## src/rtl/spi_xfer_ctrl.sv

```systemverilog
// spi_xfer_ctrl - transfer sequencer for the APB SPI lite master.
//
// Sits in front of the LR shift register. On an accepted start it drops chip
// select, runs SCLK from a programmable half-period divider in any CPOL/CPHA
// mode, and issues one load pulse, DATA_W-1 shift pulses and DATA_W sample
// strobes per frame. At the end it releases chip select and pulses done.
//
// Ports:
//   clk_i        clock, all logic on the rising edge
//   rst_i        synchronous active-high reset
//   start_i      transfer request, only looked at while idle
//   div_i        SCLK half-period minus 1, in clk_i cycles
//   cpol_i       SCLK idle level
//   cpha_i       0: sample on leading edge, 1: sample on trailing edge
//   lsb_first_i  bit order, forwarded to the shifter as sh_rl_o
//   busy_o       high whenever a frame is in progress
//   done_o       one-cycle pulse in the frame end cycle
//   cs_n_o       chip select, active low
//   sclk_o       SPI clock
//   ld_o         one-cycle load pulse to the shifter
//   sh_en_o      one-cycle shift pulse to the shifter
//   sh_rl_o      shift direction, 1 = right / LSB first
//   sample_o     one-cycle strobe on every sampling edge
//
// All outputs are registered.

module spi_xfer_ctrl #(
  parameter int DATA_W = 8,
  parameter int DIV_W  = 8
) (
  input  logic             clk_i,
  input  logic             rst_i,
  input  logic             start_i,
  input  logic [DIV_W-1:0] div_i,
  input  logic             cpol_i,
  input  logic             cpha_i,
  input  logic             lsb_first_i,
  output logic             busy_o,
  output logic             done_o,
  output logic             cs_n_o,
  output logic             sclk_o,
  output logic             ld_o,
  output logic             sh_en_o,
  output logic             sh_rl_o,
  output logic             sample_o
);

  // Edge counter must hold 2*DATA_W.
  localparam int EW = $clog2(2 * DATA_W) + 1;
  localparam logic [EW-1:0] LAST_EDGE = EW'(2 * DATA_W);

  typedef enum logic [1:0] {
    ST_IDLE  = 2'd0,
    ST_SETUP = 2'd1,
    ST_XFER  = 2'd2,
    ST_HOLD  = 2'd3
  } state_t;

  state_t           state_r;
  logic [DIV_W-1:0] div_r;
  logic             cpol_r;
  logic             cpha_r;
  logic [DIV_W-1:0] cnt_r;
  logic [EW-1:0]    edge_r;

  logic             half_done_s;
  logic [EW-1:0]    edge_nxt_s;
  logic             edge_odd_s;
  logic             last_edge_s;
  logic             sample_hit_s;
  logic             shift_hit_s;

  // Decode what the next SCLK edge will be and which strobes it carries.
  always_comb begin
    half_done_s = (cnt_r == div_r);
    edge_nxt_s  = edge_r + EW'(1);
    edge_odd_s  = edge_nxt_s[0];
    last_edge_s = (edge_nxt_s == LAST_EDGE);
    // CPHA=0: sample on leading (odd) edges, shift on trailing edges except
    // the last. CPHA=1: the load presents bit 0, so shifting starts on
    // leading edge 3 and sampling happens on every trailing edge.
    sample_hit_s = cpha_r ? ~edge_odd_s : edge_odd_s;
    shift_hit_s  = cpha_r ? (edge_odd_s & (edge_nxt_s != EW'(1)))
                          : (~edge_odd_s & ~last_edge_s);
  end

  // Frame sequencer with all outputs registered.
  always_ff @(posedge clk_i) begin
    if (rst_i) begin
      state_r  <= ST_IDLE;
      div_r    <= {DIV_W{1'b0}};
      cpol_r   <= 1'b0;
      cpha_r   <= 1'b0;
      cnt_r    <= {DIV_W{1'b0}};
      edge_r   <= {EW{1'b0}};
      busy_o   <= 1'b0;
      done_o   <= 1'b0;
      cs_n_o   <= 1'b1;
      sclk_o   <= 1'b0;
      ld_o     <= 1'b0;
      sh_en_o  <= 1'b0;
      sh_rl_o  <= 1'b0;
      sample_o <= 1'b0;
    end else begin
      // Pulse outputs default low each cycle.
      ld_o     <= 1'b0;
      sh_en_o  <= 1'b0;
      sample_o <= 1'b0;
      done_o   <= 1'b0;
      case (state_r)
        ST_IDLE: begin
          cnt_r  <= {DIV_W{1'b0}};
          edge_r <= {EW{1'b0}};
          sclk_o <= cpol_i;
          if (start_i) begin
            div_r   <= div_i;
            cpol_r  <= cpol_i;
            cpha_r  <= cpha_i;
            sh_rl_o <= lsb_first_i;
            busy_o  <= 1'b1;
            cs_n_o  <= 1'b0;
            ld_o    <= 1'b1;
            state_r <= ST_SETUP;
          end else begin
            state_r <= ST_IDLE;
          end
        end
        // SETUP only differs from XFER in that it produces edge 1.
        ST_SETUP, ST_XFER: begin
          if (half_done_s) begin
            cnt_r    <= {DIV_W{1'b0}};
            edge_r   <= edge_nxt_s;
            sclk_o   <= ~sclk_o;
            sample_o <= sample_hit_s;
            sh_en_o  <= shift_hit_s;
            state_r  <= last_edge_s ? ST_HOLD : ST_XFER;
          end else begin
            cnt_r <= cnt_r + DIV_W'(1);
          end
        end
        ST_HOLD: begin
          if (half_done_s) begin
            cnt_r   <= {DIV_W{1'b0}};
            edge_r  <= {EW{1'b0}};
            busy_o  <= 1'b0;
            cs_n_o  <= 1'b1;
            done_o  <= 1'b1;
            state_r <= ST_IDLE;
          end else begin
            cnt_r <= cnt_r + DIV_W'(1);
          end
        end
        default: begin
          cnt_r   <= {DIV_W{1'b0}};
          edge_r  <= {EW{1'b0}};
          busy_o  <= 1'b0;
          cs_n_o  <= 1'b1;
          state_r <= ST_IDLE;
        end
      endcase
    end
  end

endmodule

```

## config.mk

```make
export PLATFORM = ihp-sg13g2
export DESIGN_NAME = spi_xfer_ctrl
export DESIGN_NICKNAME = d
export VERILOG_FILES = /design/src/rtl/spi_xfer_ctrl.sv
export SDC_FILE = /design/constraint.sdc
export NUM_CORES = 1
export LEC_CHECK = 0
export BUFFER_PORTS_ARGS = -buffer_cell sg13g2_buf_2
export CORE_UTILIZATION = 55
export CTS_CLUSTER_SIZE = 6
export DETAILED_ROUTE_END_ITERATION = 8
export HOLD_SLACK_MARGIN = 0.05
export PLACE_DENSITY = 0.81
export SYNTH_ARGS = -nofsm -noshare
export SYNTH_HDL_FRONTEND = slang
export SYNTH_SLANG_ARGS = --single-unit
export TNS_END_PERCENT = 50
```

## constraint.sdc

```tcl
create_clock -name clk_i -period 1.3 [get_ports clk_i]
set_input_delay 0.195 -clock clk_i [delete_from_list [all_inputs] [get_ports clk_i]]
set_output_delay 0.195 -clock clk_i [all_outputs]
set_load 0.02 [all_outputs]
```

# [Word level (Yosys, flattened, before mapping)]
# Index checks and enable logic that the tools add are counted.
[op_classes] n_eq_ne=9 bitwise_logic=9 n_reduce_logical=12 muxes=22 addsub=2
[ops] cell="case mux 8 bit (2 select lines)" count=1
[ops] cell="case mux 5 bit (3 select lines)" count=1
[ops] cell="2-to-1 mux 1 bit" count=11
[ops] cell="2-to-1 mux 5 bit" count=2
[ops] cell="adder 8 x 1 -> 8 bit, second input constant" count=1
[ops] cell="equality test 8 bit" count=1
[ops] cell="2-to-1 mux 8 bit" count=1
[ops] cell="NOT 1 bit" count=7
[ops] cell="inequality test 2 bit, second input constant" count=3
[ops] cell="case mux 1 bit (2 select lines)" count=3
[ops] cell="case mux 2 bit (3 select lines)" count=1
[ops] cell="AND reduction 2 bit" count=3
[ops] cell="OR reduction 2 bit" count=3
[ops] cell="OR reduction 3 bit" count=2
[ops] cell="adder 5 x 1 -> 5 bit, second input constant" count=1
[ops] cell="equality test 5 bit, second input constant" count=1
[ops] cell="inequality test 5 x 1 -> 1 bit, second input constant" count=1
[ops] cell="equality test 2 bit, second input constant" count=2
[ops] cell="2-to-1 mux 2 bit" count=2
[ops] cell="nonzero test 2 bit" count=2
[ops] cell="AND reduction 3 bit" count=1
[ops] cell="bitwise AND 1 bit" count=2
[ops] cell="equality test 2 x 1 -> 1 bit, second input constant" count=1
[ops] cell="zero test 2 bit" count=1
[totals] ff_bits=32 elab_cells=67 input_bits=14 output_inout_bits=8

# [Depth between registers and ports, before layout]
# Gate-level depths: netlist of run 1.
[logic_depth] ltp_word=5 ltp_mapped=6 depth_no_buf=5

# [Worst setup path after synthesis of run 1]
# No wires, ideal clock.
[synth_timing] path_kind="reg-to-reg" start="reg cnt_r[4]" end="reg state_r[0]" setup_ns=0.126 required_time_ns=1.174 arrival_ns=0.960 period_less_slack_ns=1.087 path_stages_with_launch=7 path_slack_ns=0.213 n_path_buf=1 path_cell_list="dfrbpq_1 > xor2_1 > nor4_2 > and2_1 > buf_8 > mux2_2 > a21oi_1"
[synth_via] elab_chain_len=3 word_cells_on_any_way=4 cone_classes="eq/ne: 3; reduce/logical: 1"
[synth_lines] element="start, declared" line="63" rtl="logic [DIV_W-1:0] cnt_r;"
[synth_lines] element="start signal, assigned" line="94" rtl="cnt_r <= {DIV_W{1'b0}};"
[synth_lines] element="start signal, assigned" line="112" rtl="cnt_r <= {DIV_W{1'b0}};"
[synth_lines] element="start signal, assigned" line="131" rtl="cnt_r <= {DIV_W{1'b0}};"
[synth_lines] element="equality test 8 bit *" line="75" rtl="half_done_s = (cnt_r == div_r);"
[synth_lines] element="inequality test 2 bit (no source line)"
[synth_lines] element="AND reduction 2 bit (no source line) *"
[synth_lines] element="end signal, assigned" line="136" rtl="state_r <= last_edge_s ? ST_HOLD : ST_XFER;"
[synth_lines] element="end, declared" line="59" rtl="state_t state_r;"
# Mark *: on every way between the ends. The rest lies on a longest branch, timed or not.
# A chain may end at the register's enable or synchronous reset.

# [Final worst setup path of run 1]
# Same ends and word-level chain as after synthesis.

==> results.py, run 1 <==
metrics = {
    "status": {
        "status": "finished clean",
    },
    "timing": {
        "relSlewSlack_pct": 91.6,
        "hold_violations": 0,
        "setup_viol_count_final": 0,
        "period_share_pct": 91.0,
        "fanout_violations": 0,
        "rsz0062_at_grt": "false",
        "final.setup.worst_slack_ns": 0.117,
        "worst_slew_pin_slew_ns": 0.210,
        "skew_ns": 0.00381,
        "slew_violations": 0,
        "setup_tns_ns": 0,
        "max_freq_mhz": 845,
        "min_period_ns": 1.18,
    },
    "pwr": {
        "power_density_mw_per_mm2": 633,
        "sw_frac_of_total_pct": 19.1,
        "power_frac_seq_pct": 65.8,
        "clkPwrFrac_pct": 21.2,
        "vdd_drop_max_mv": 7.54,
        "finalPower_w": 0.00220,
        "power.internal_w": 0.00178,
        "leakage_nw": 122,
        "pwr-share-comb_pct": 13.0,
        "switchingPower_w": 0.000420,
    },
    "yosys": {
        "synth_top_area_share_pct": 53.0,
        "yosys_warnings": 1,
        "synthFlopType": "dfrbpq_1",
        "syn-mean-instance-area_sq_um": 17.0,
        "synth_top_cell_by_area": "dfrbpq_1",
        "syn_inst": 174,
        "synthMostInstantiatedCell": "dfrbpq_1",
        "synth_area_sq_mm": 0.00296,
        "ys_seq_area_share_pct": 53.0,
        "ys_ff_latch": 32,
        "yosys.cell_types.count": 29,
        "yosys-top-cells-area": "dfrbpq_1 53%, nand2_1 6.4%, xor2_1 6.4%",
        "synth_commonest_cells": "32 x dfrbpq_1, 26 x nand2_1, 19 x nor2_1",
    },
    "critical_path": {
        "worstReg2RegStart": "cnt_r[4]$_SDFF_PP0_",
        "cp_max_fo": 6,
        "reg2regPathDepth": 5,
        "reg2reg_to": "state_r[0]$_SDFFE_PP0P_",
        "startpoint": "cnt_r[4]$_SDFF_PP0_",
        "endpoint": "state_r[0]$_SDFFE_PP0P_",
        "critPathKind": "flip-flop to flip-flop",
        "r2r_setup_slack_ns": 0.12,
        "required_ns": 1.39,
        "start_kind": "flip-flop",
        "cp-end-kind": "flip-flop",
        "critPathArrivalTime_ns": 1.28,
    },
    "routing": {
        "antenna_left": 0,
        "dr_total_vias": 1244,
        "drt_iter0_drc": 24,
        "drc": 0,
        "dr.pass1.iters": 4,
        "post_drt_wl_per_cell_um": 18.8,
        "vias_per_cell": 5.27,
        "routed_wl_um": 4440,
    },
    "place": {
        "place_congestion": 0.503,
        "port_buffers": 21,
        "dp_hpwl_um": 3530,
        "post-place-ws_ns": 0.119,
        "postPlaceCellArea_sq_mm": 0.00335,
    },
    "finish": {
        "final_layout_size_suffix_gt1_share_pct": 16.1,
        "area_delta_synth_final_pct": 17.7,
        "fin_nets": 252,
        "fin_area_sq_mm": 0.00348,
        "fill_cells": 274,
        "diodes": 0,
    },
    "die": {
        "die_h_um": 108,
        "pin_count": 22,
        "core-area_sq_mm": 0.00524,
        "die_x_um": 108,
        "row_count": 19,
        "initial_core_util_pct": 56.4,
        "die_area_sq_mm": 0.0117,
        "tap_cells": 0,
    },
    "worst_hold_path": {
        "hp-class": "primary input to flip-flop",
    },
    "global_route": {
        "grt_usage_pct": 5.89,
        "grt_pass1_wl_um": 7590,
        "grt_overflow": 0,
        "grt_pass1_vias": 1339,
        "antenna_found_initial": 0,
        "grt_max_degree": 9,
    },
    "job": {
        "max_cap_violations": 0,
    },
    "cts": {
        "clk_path_buf_depth": 2,
        "clock_sinks": 32,
        "post-cts-setup-buffers": 0,
        "tritoncts": "done",
        "cts_buffers": 9,
        "htree_levels": 3,
        "clkLatencyLatePin_ns": 0.22,
        "root_buffer": "buf_4",
        "cts_resized": 0,
        "ctsHoldBuffers": 0,
        "cts.clk_slew.worst_paths_ns": 0.04,
    },
}
## state kept, by name (all words and copies together) (netlist names)
signal,count
busy_o,1
cnt_r,8
cpha_r,1
cs_n_o,1
div_r,8
done_o,1
edge_r,5
ld_o,1
sample_o,1
sclk_o,1
sh_en_o,1
sh_rl_o,1
state_r,2
## placed cells by master, fill, tap and decap left out, drive strengths merged
cell type	synthesis	layout
and2	3	3
nor3	1	1
nor2	20	20
nand2b	3	3
mux2	2	2
nand4	7	7
tiehi	1	32
dfrbpq	32	32
inv	7	7
xnor2	5	5
a21oi	16	16
nor4	7	7
buf	7	38
o21ai	7	7
nand2	27	27
or3	1	1
a21o	2	2
a22oi	1	1
nand3	9	9
or2	1	1
xor2	13	13
nor2b	2	2
## metal layers
layer	global-route usage, %	routed length, um	vias up
Metal4	0	49	0
Metal2	14.9	2410	522
Metal3	9.38	1990	14
Metal5	0	0	-
Metal1	-	-	708
## worst min path at each step
stage | from | end | slack, ns | cells past startpoint
after floorplan | edge_r[3]$_SDFFE_PP0P_ | edge_r[3]$_SDFFE_PP0P_ | 0.29 | 2
after global placement | sh_rl_o$_SDFFE_PP0P_ | sh_rl_o$_SDFFE_PP0P_ | 0.29 | 2
after detailed placement | div_r[3]$_SDFFE_PP0P_ | div_r[3]$_SDFFE_PP0P_ | 0.30 | 2
after CTS | div_i[4] | div_r[4]$_SDFFE_PP0P_ | 0.14 | 3
after global routing | cpha_i | cpha_r$_SDFFE_PP0P_ | 0.14 | 3
final | cpha_i | cpha_r$_SDFFE_PP0P_ | 0.15 | 3
## cell type report
class | instances | area, sq um | area share, %
tie cells | 32 | 232 | 6.68
inverters | 7 | 38.1 | 1.10
multi-input cells | 127 | 1260 | 36.2
flip-flops and latches | 32 | 1570 | 45.1
clock buffers | 9 | 131 | 3.76
repair buffers | 29 | 250 | 7.20
## critical path, cell delays in order (launching register included)
cell      delay (ns)
dfrbpq_1        0.22
xor2_1          0.12
nor4_2          0.23
and2_1          0.22
mux2_2          0.21
a21oi_1         0.07
## through the flow
stage / std cells / hold WS [ns] / utilization [%]
2_1_floorplan: 205 / 0.287 / -
3_3_place_gp: 227 / 0.293 / 63.9
3_5_place_dp: 227 / 0.305 / 63.9
4_1_cts: 236 / 0.138 / 66.4
5_1_grt: 236 / 0.135 / 66.4
6_report: 236 / 0.148 / 66.4
## power by group through the flow
stage | combinational [W] | clock, W | sequential (W)
after floorplan | 0.000224 | 0 | 0.00146
after global placement | 0.000281 | 0 | 0.00146
after detailed placement | 0.000285 | 0 | 0.00146
after CTS | 0.000286 | 0.000483 | 0.00145
after global routing | 0.000319 | 0.000527 | 0.00145
final | 0.000286 | 0.000467 | 0.00145
## cells by family (layout without fill, tap and decap cells)
logic type,count (synthesis),after routing,synth area share (%)
AO/OA/AOI/OAI,26,26,8.29
XOR/XNOR,18,18,8.84
flip-flops,32,32,53.0
multiplexers,2,2,1.35
AND/OR/NAND/NOR,81,81,24.1
other,1,32,0.246
buffers and inverters,14,45,4.11
No activity file was read; power rests on OpenSTA's default activity.
==> run 2, diff against run 1 <==
Settings changed: ABC_AREA from default to 1, PLACE_DENSITY 0.81 to 0.82.
==> results.py, run 2 <==
metrics = {
    "status": {
        "status": "finished clean",
    },
    "cts": {
        "htree_levels": 3,
        "post-cts-setup-buffers": 0,
        "clock_sinks": 32,
        "tritoncts": "done",
        "clk_path_buf_depth": 2,
        "cts.clk_slew.worst_paths_ns": 0.04,
        "ctsHoldBuffers": 0,
        "clkLatencyLatePin_ns": 0.22,
        "root_buffer": "buf_4",
        "cts_buffers": 9,
        "cts_resized": 0,
    },
    "finish": {
        "diodes": 0,
        "most-common-layout-cells": "32 x dfrbpq_1, 32 x tiehi, 23 x inv_1, 21 x buf_2, 20 x nand2_1",
        "area_delta_synth_final_pct": 20.3,
        "top_regs": "cnt_r (8), div_r (8), edge_r (5)",
        "fin_nets": 248,
        "fill_cells": 238,
        "final_layout_size_suffix_gt1_share_pct": 18.5,
    },
    "timing": {
        "fanout_violations": 0,
        "setup_viol_count_final": 0,
        "rsz0062_at_grt": "false",
        "slew_violations": 0,
        "skew_ns": 0.00614,
        "hold_violations": 0,
        "period_share_pct": 83.0,
        "setup_tns_ns": 0,
        "min_period_ns": 1.08,
        "worst_slew_pin_slew_ns": 0.164,
        "relSlewSlack_pct": 93.5,
        "max_freq_mhz": 926,
        "whs_ns": 0.167,
    },
    "die": {
        "initial_core_util_pct": 57.7,
        "tap_cells": 0,
        "pin_count": 22,
        "row_count": 18,
        "die_area_sq_mm": 0.0112,
        "die_h_um": 106,
        "die_x_um": 106,
        "core-area_sq_mm": 0.00477,
    },
    "yosys": {
        "synth_top_cell_by_area": "dfrbpq_1",
        "yosys.cell_types.count": 21,
        "synth_commonest_cells": "32 x dfrbpq_1, 23 x inv_1, 20 x nand2_1",
        "synth_top_area_share_pct": 57.0,
        "ys_seq_area_share_pct": 57.0,
        "synth_area_sq_mm": 0.00275,
        "ys_ff_latch": 32,
        "yosys_warnings": 1,
        "yosys-top-cells-area": "dfrbpq_1 57%, xnor2_1 5.8%, nand2_1 5.3%",
        "syn-mean-instance-area_sq_um": 16.3,
        "synthMostInstantiatedCell": "dfrbpq_1",
        "synthFlopType": "dfrbpq_1",
        "syn_inst": 169,
    },
    "global_route": {
        "grt_overflow": 0,
        "grt_pass1_wl_um": 7420,
        "antenna_found_initial": 0,
        "grt_pass1_vias": 1279,
        "grt_usage_pct": 6.17,
        "grt_max_degree": 9,
    },
    "routing": {
        "dr_wl_metal4_um": 150,
        "top_layer": "Metal4",
        "dr_total_vias": 1228,
        "route.metal3.wl_um": 1810,
        "drc": 0,
        "antenna_left": 0,
        "drt_iter0_drc": 94,
        "vias_per_cell": 5.29,
        "drt-metal2-wl_um": 2390,
        "dr.pass1.iters": 4,
        "post_drt_wl_per_cell_um": 18.8,
        "routed_wl_um": 4350,
    },
    "place": {
        "place_congestion": 0.493,
        "dp_hpwl_um": 3480,
        "port_buffers": 21,
    },
    "pwr": {
        "switchingPower_w": 0.000416,
        "power_frac_seq_pct": 66.6,
        "sw_frac_of_total_pct": 19.0,
        "vdd_drop_max_mv": 4.54,
        "power.internal_w": 0.00178,
        "power_density_mw_per_mm2": 662,
        "clkPwrFrac_pct": 21.5,
        "leakage_nw": 104,
        "finalPower_w": 0.00219,
        "pwr-share-comb_pct": 11.9,
    },
    "critical_path": {
        "r2r_setup_slack_ns": 0.22,
        "required_ns": 1.38,
        "cp_max_fo": 7,
        "start_kind": "flip-flop",
        "critPathKind": "flip-flop to flip-flop",
        "cp-end-kind": "flip-flop",
        "critPathArrivalTime_ns": 1.16,
    },
    "worst_hold_path": {
        "hp-class": "primary input to flip-flop",
    },
    "job": {
        "max_cap_violations": 0,
    },
}
==> run 2: kinds of logic (layout without fill, tap and decap cells) <==
kind of cell           count (synthesis)  after routing  share of synthesized area, %
XOR/XNOR                              12             12                          6.33
buffers and inverters                 27             59                          5.67
AO/OA/AOI/OAI                         32             32                          10.7
flip-flops                            32             32                          57.0
AND/OR/NAND/NOR                       65             65                          20.0
other                                  1             32                         0.264
==> run 2: per-layer routing <==
metal,track usage (%),vias up
Metal1,-,660
Metal3,9.14,39
Metal5,0,-
Metal4,0.264,0
Metal2,16.2,529
==> run 2: path summary, 6_finish.rpt <==
kind                                from                      end  cells past startpoint
hold reg to reg   edge_r[3]$_SDFFE_PP0P_   edge_r[3]$_SDFFE_PP0P_                      2
hold / removal                     rst_i  state_r[0]$_SDFFE_PP0P_                      2
setup reg to reg     cnt_r[2]$_SDFF_PP0_       sh_en_o$_SDFF_PP0_                      7
setup / recovery     cnt_r[2]$_SDFF_PP0_       sh_en_o$_SDFF_PP0_                      7
==> run 2: cell type report <==
type,instances,area [sq um],share of cell area [%]
clock buffers,9,131,3.95
repair buffers,26,227,6.85
inverters,24,132,4.00
tie cells,32,232,7.01
flip-flops and latches,32,1570,47.3
multi-input cells,109,1020,30.8
==> run 2: per-stage QoR <==
| step | worst slack, ns | util [%] | cell area, sq um | cells |
|---|---|---|---|---|
| 2_1_floorplan | 0.407 | - | 2980 | 200 |
| 3_3_place_gp | 0.289 | 66.7 | 3180 | 223 |
| 3_5_place_dp | 0.231 | 66.7 | 3180 | 223 |
| 4_1_cts | 0.215 | 69.4 | 3310 | 232 |
| 5_1_grt | 0.0947 | 69.4 | 3310 | 232 |
| 6_report | 0.221 | 69.4 | 3310 | 232 |
==> run 2: power groups by stage <==
stage | sequential [W] | clock, W | combinational [W]
final | 0.00146 | 0.000472 | 0.000261
after global routing | 0.00147 | 0.000522 | 0.000296
after detailed placement | 0.00148 | 0 | 0.000258
after floorplan | 0.00148 | 0 | 0.000169
after CTS | 0.00146 | 0.000483 | 0.000259
after global placement | 0.00147 | 0 | 0.000246
==> run 2: critical path: stages, from the launching register on <==
cell      delay (ns)
dfrbpq_1        0.22
xnor2_1         0.11
nand2_1         0.08
nor2_2          0.10
nand2_2         0.12
nor2_2          0.09
nand2_2         0.11
nor3_1          0.11
==> run 3, diff against run 2 <==
Clock period 1.3 ns to 1 ns, I/O delays scaled along.
==> results.py, run 3 (synthesis gave the netlist of run 2 again) <==
metrics = {
    "global_route": {
        "gr-usage-metal3_pct": 9.47,
        "grt_util_metal4_pct": 0,
        "grt_usage_pct": 6.00,
        "grt_pass1_wl_um": 7040,
        "grt_max_degree": 9,
        "grt_overflow": 0,
        "grt_pass1_vias": 1236,
        "antenna_found_initial": 0,
        "grt.metal2_usage_pct": 15.2,
        "busiest_layer": "Metal2",
    },
    "routing": {
        "vias_per_cell": 5.03,
        "dr_wl_metal4_um": 156,
        "drc": 0,
        "dr_total_vias": 1238,
        "post_drt_wl_per_cell_um": 18.5,
        "routed_wl_um": 4550,
        "route.metal3.wl_um": 1880,
        "dr.pass1.iters": 4,
        "drt_iter0_drc": 57,
        "antenna_left": 0,
        "drt-metal2-wl_um": 2510,
    },
    "timing": {
        "max_freq_mhz": 1010,
        "hold_violations": 0,
        "rsz0062_at_grt": "true",
        "min_period_ns": 0.989,
        "period_share_pct": 98.9,
        "relSlewSlack_pct": 93.0,
        "slew_violations": 0,
        "skew_ns": 0.00396,
        "worst_slew_pin_slew_ns": 0.177,
        "fanout_violations": 0,
        "setup_viol_count_final": 0,
    },
    "critical_path": {
        "start_kind": "flip-flop",
        "critPathArrivalTime_ns": 1.09,
        "critPathKind": "flip-flop to flip-flop",
        "worstReg2RegStart": "cnt_r[4]$_SDFF_PP0_",
        "required_ns": 1.10,
        "startpoint": "cnt_r[4]$_SDFF_PP0_",
        "cp_max_fo": 7,
        "cp-end-kind": "flip-flop",
    },
    "pwr": {
        "power_density_mw_per_mm2": 830,
        "finalPower_w": 0.00290,
        "leakage_nw": 95.6,
        "vdd_drop_max_mv": 4.99,
    },
    "finish": {
        "fin_nets": 262,
        "final_layout_size_suffix_gt1_share_pct": 26.8,
        "diodes": 0,
        "utilization_pct": 73.4,
        "fill_cells": 230,
        "most-common-layout-cells": "32 x tiehi, 25 x dfrbpq_1, 25 x buf_2, 23 x inv_1, 16 x o21ai_1",
        "fin_area_sq_mm": 0.00350,
        "area_delta_synth_final_pct": 27.1,
        "final_common_cell": "tiehi",
        "top_regs": "cnt_r (8), div_r (8), edge_r (5)",
    },
    "cts": {
        "clkLatencyLatePin_ns": 0.21,
        "htree_levels": 3,
        "root_buffer": "buf_4",
        "tritoncts": "done",
        "clk_path_buf_depth": 2,
        "clock_sinks": 32,
        "cts.clk_slew.worst_paths_ns": 0.04,
        "cts_buffers": 9,
    },
    "job": {
        "max_cap_violations": 0,
    },
    "die": {
        "die_area_sq_mm": 0.0112,
        "die_h_um": 106,
        "tap_cells": 0,
        "initial_core_util_pct": 57.7,
        "die_x_um": 106,
        "core-area_sq_mm": 0.00477,
        "pin_count": 22,
        "row_count": 18,
    },
    "status": {
        "status": "finished clean",
    },
    "place": {
        "postPlaceCellArea_sq_mm": 0.00324,
        "place_congestion": 0.494,
        "dp_hpwl_um": 3400,
        "port_buffers": 21,
    },
    "worst_hold_path": {
        "worstHoldStart": "rst_i",
        "hp-class": "primary input to flip-flop",
    },
}
-- run 3: changes by cell type in the layout (fill, tap and decap cells not counted), moves of 4 or more --
cell      delta
dfrbpq_2     +7
nor3_1       -5
nand2_1      -5
dfrbpq_1     -7
buf_2        +4
nand2_2      +5
buf_1       +10
nor3_2       +5
-- run 3: metal layers --
metal	vias up	part of all wire [%]
Metal5	-	0
Metal4	0	3.4
Metal3	30	41
Metal2	519	55
Metal1	689	-
-- run 3: per-stage QoR --
stage               setup TNS (ns)  hold WS [ns]  setup slack (ns)  cells
floorplan                        0         0.203             0.107    200
global placement                 0         0.277            0.0336    230
detailed placement          -0.118         0.281           -0.0543    230
CTS                              0         0.120           0.00949    240
global route                -0.457         0.119           -0.0569    246
finish                           0         0.126            0.0109    246
-- run 3: power breakdown --
group | switching, W | internal, W | total, W
combinational | 0.000235 | 0.000158 | 0.000392
clock | 0.000279 | 0.000328 | 0.000607
sequential | 0.0000426 | 0.00186 | 0.00190
total | 0.000556 | 0.00235 | 0.00290
-- run 3: worst max-delay path, cell delays in order (launching register included) --
cell      delay, ns
dfrbpq_1       0.21
xnor2_1        0.10
nand2_1        0.08
nor2_2         0.08
nand2_2        0.08
nor2_2         0.08
nand2_2        0.11
buf_1          0.10
nand2_2        0.03
-- run 3: path summary, 6_finish.rpt --
path | end | slack (ns) | depth (start not counted)
setup reg to reg | state_r[1]$_SDFFE_PP0P_ | 0.01 | 8
setup / recovery | state_r[1]$_SDFFE_PP0P_ | 0.01 | 8
hold reg to reg | cnt_r[0]$_SDFF_PP0_ | 0.28 | 1
hold / removal | busy_o$_SDFFE_PP0P_ | 0.13 | 2
-- run 3: repair_timing --
action                                 4_1_cts  5_1_grt
setup endpoints to repair                    8       23
hold buffers                                 0        0
pin swaps                                    1       10
endpoints found under the hold margin        0        0
setup buffers                                1        6
resized for setup                            5       17
-- run 3: final cells by class --
class	count	area, sq um	area share [%]
Clock buffer	9	131	3.73
Inverter	24	136	3.89
Multi-Input combinational cell	109	1080	31.0
Sequential cell	32	1580	45.2
Tie cell	32	232	6.64
Timing Repair Buffer	40	336	9.60
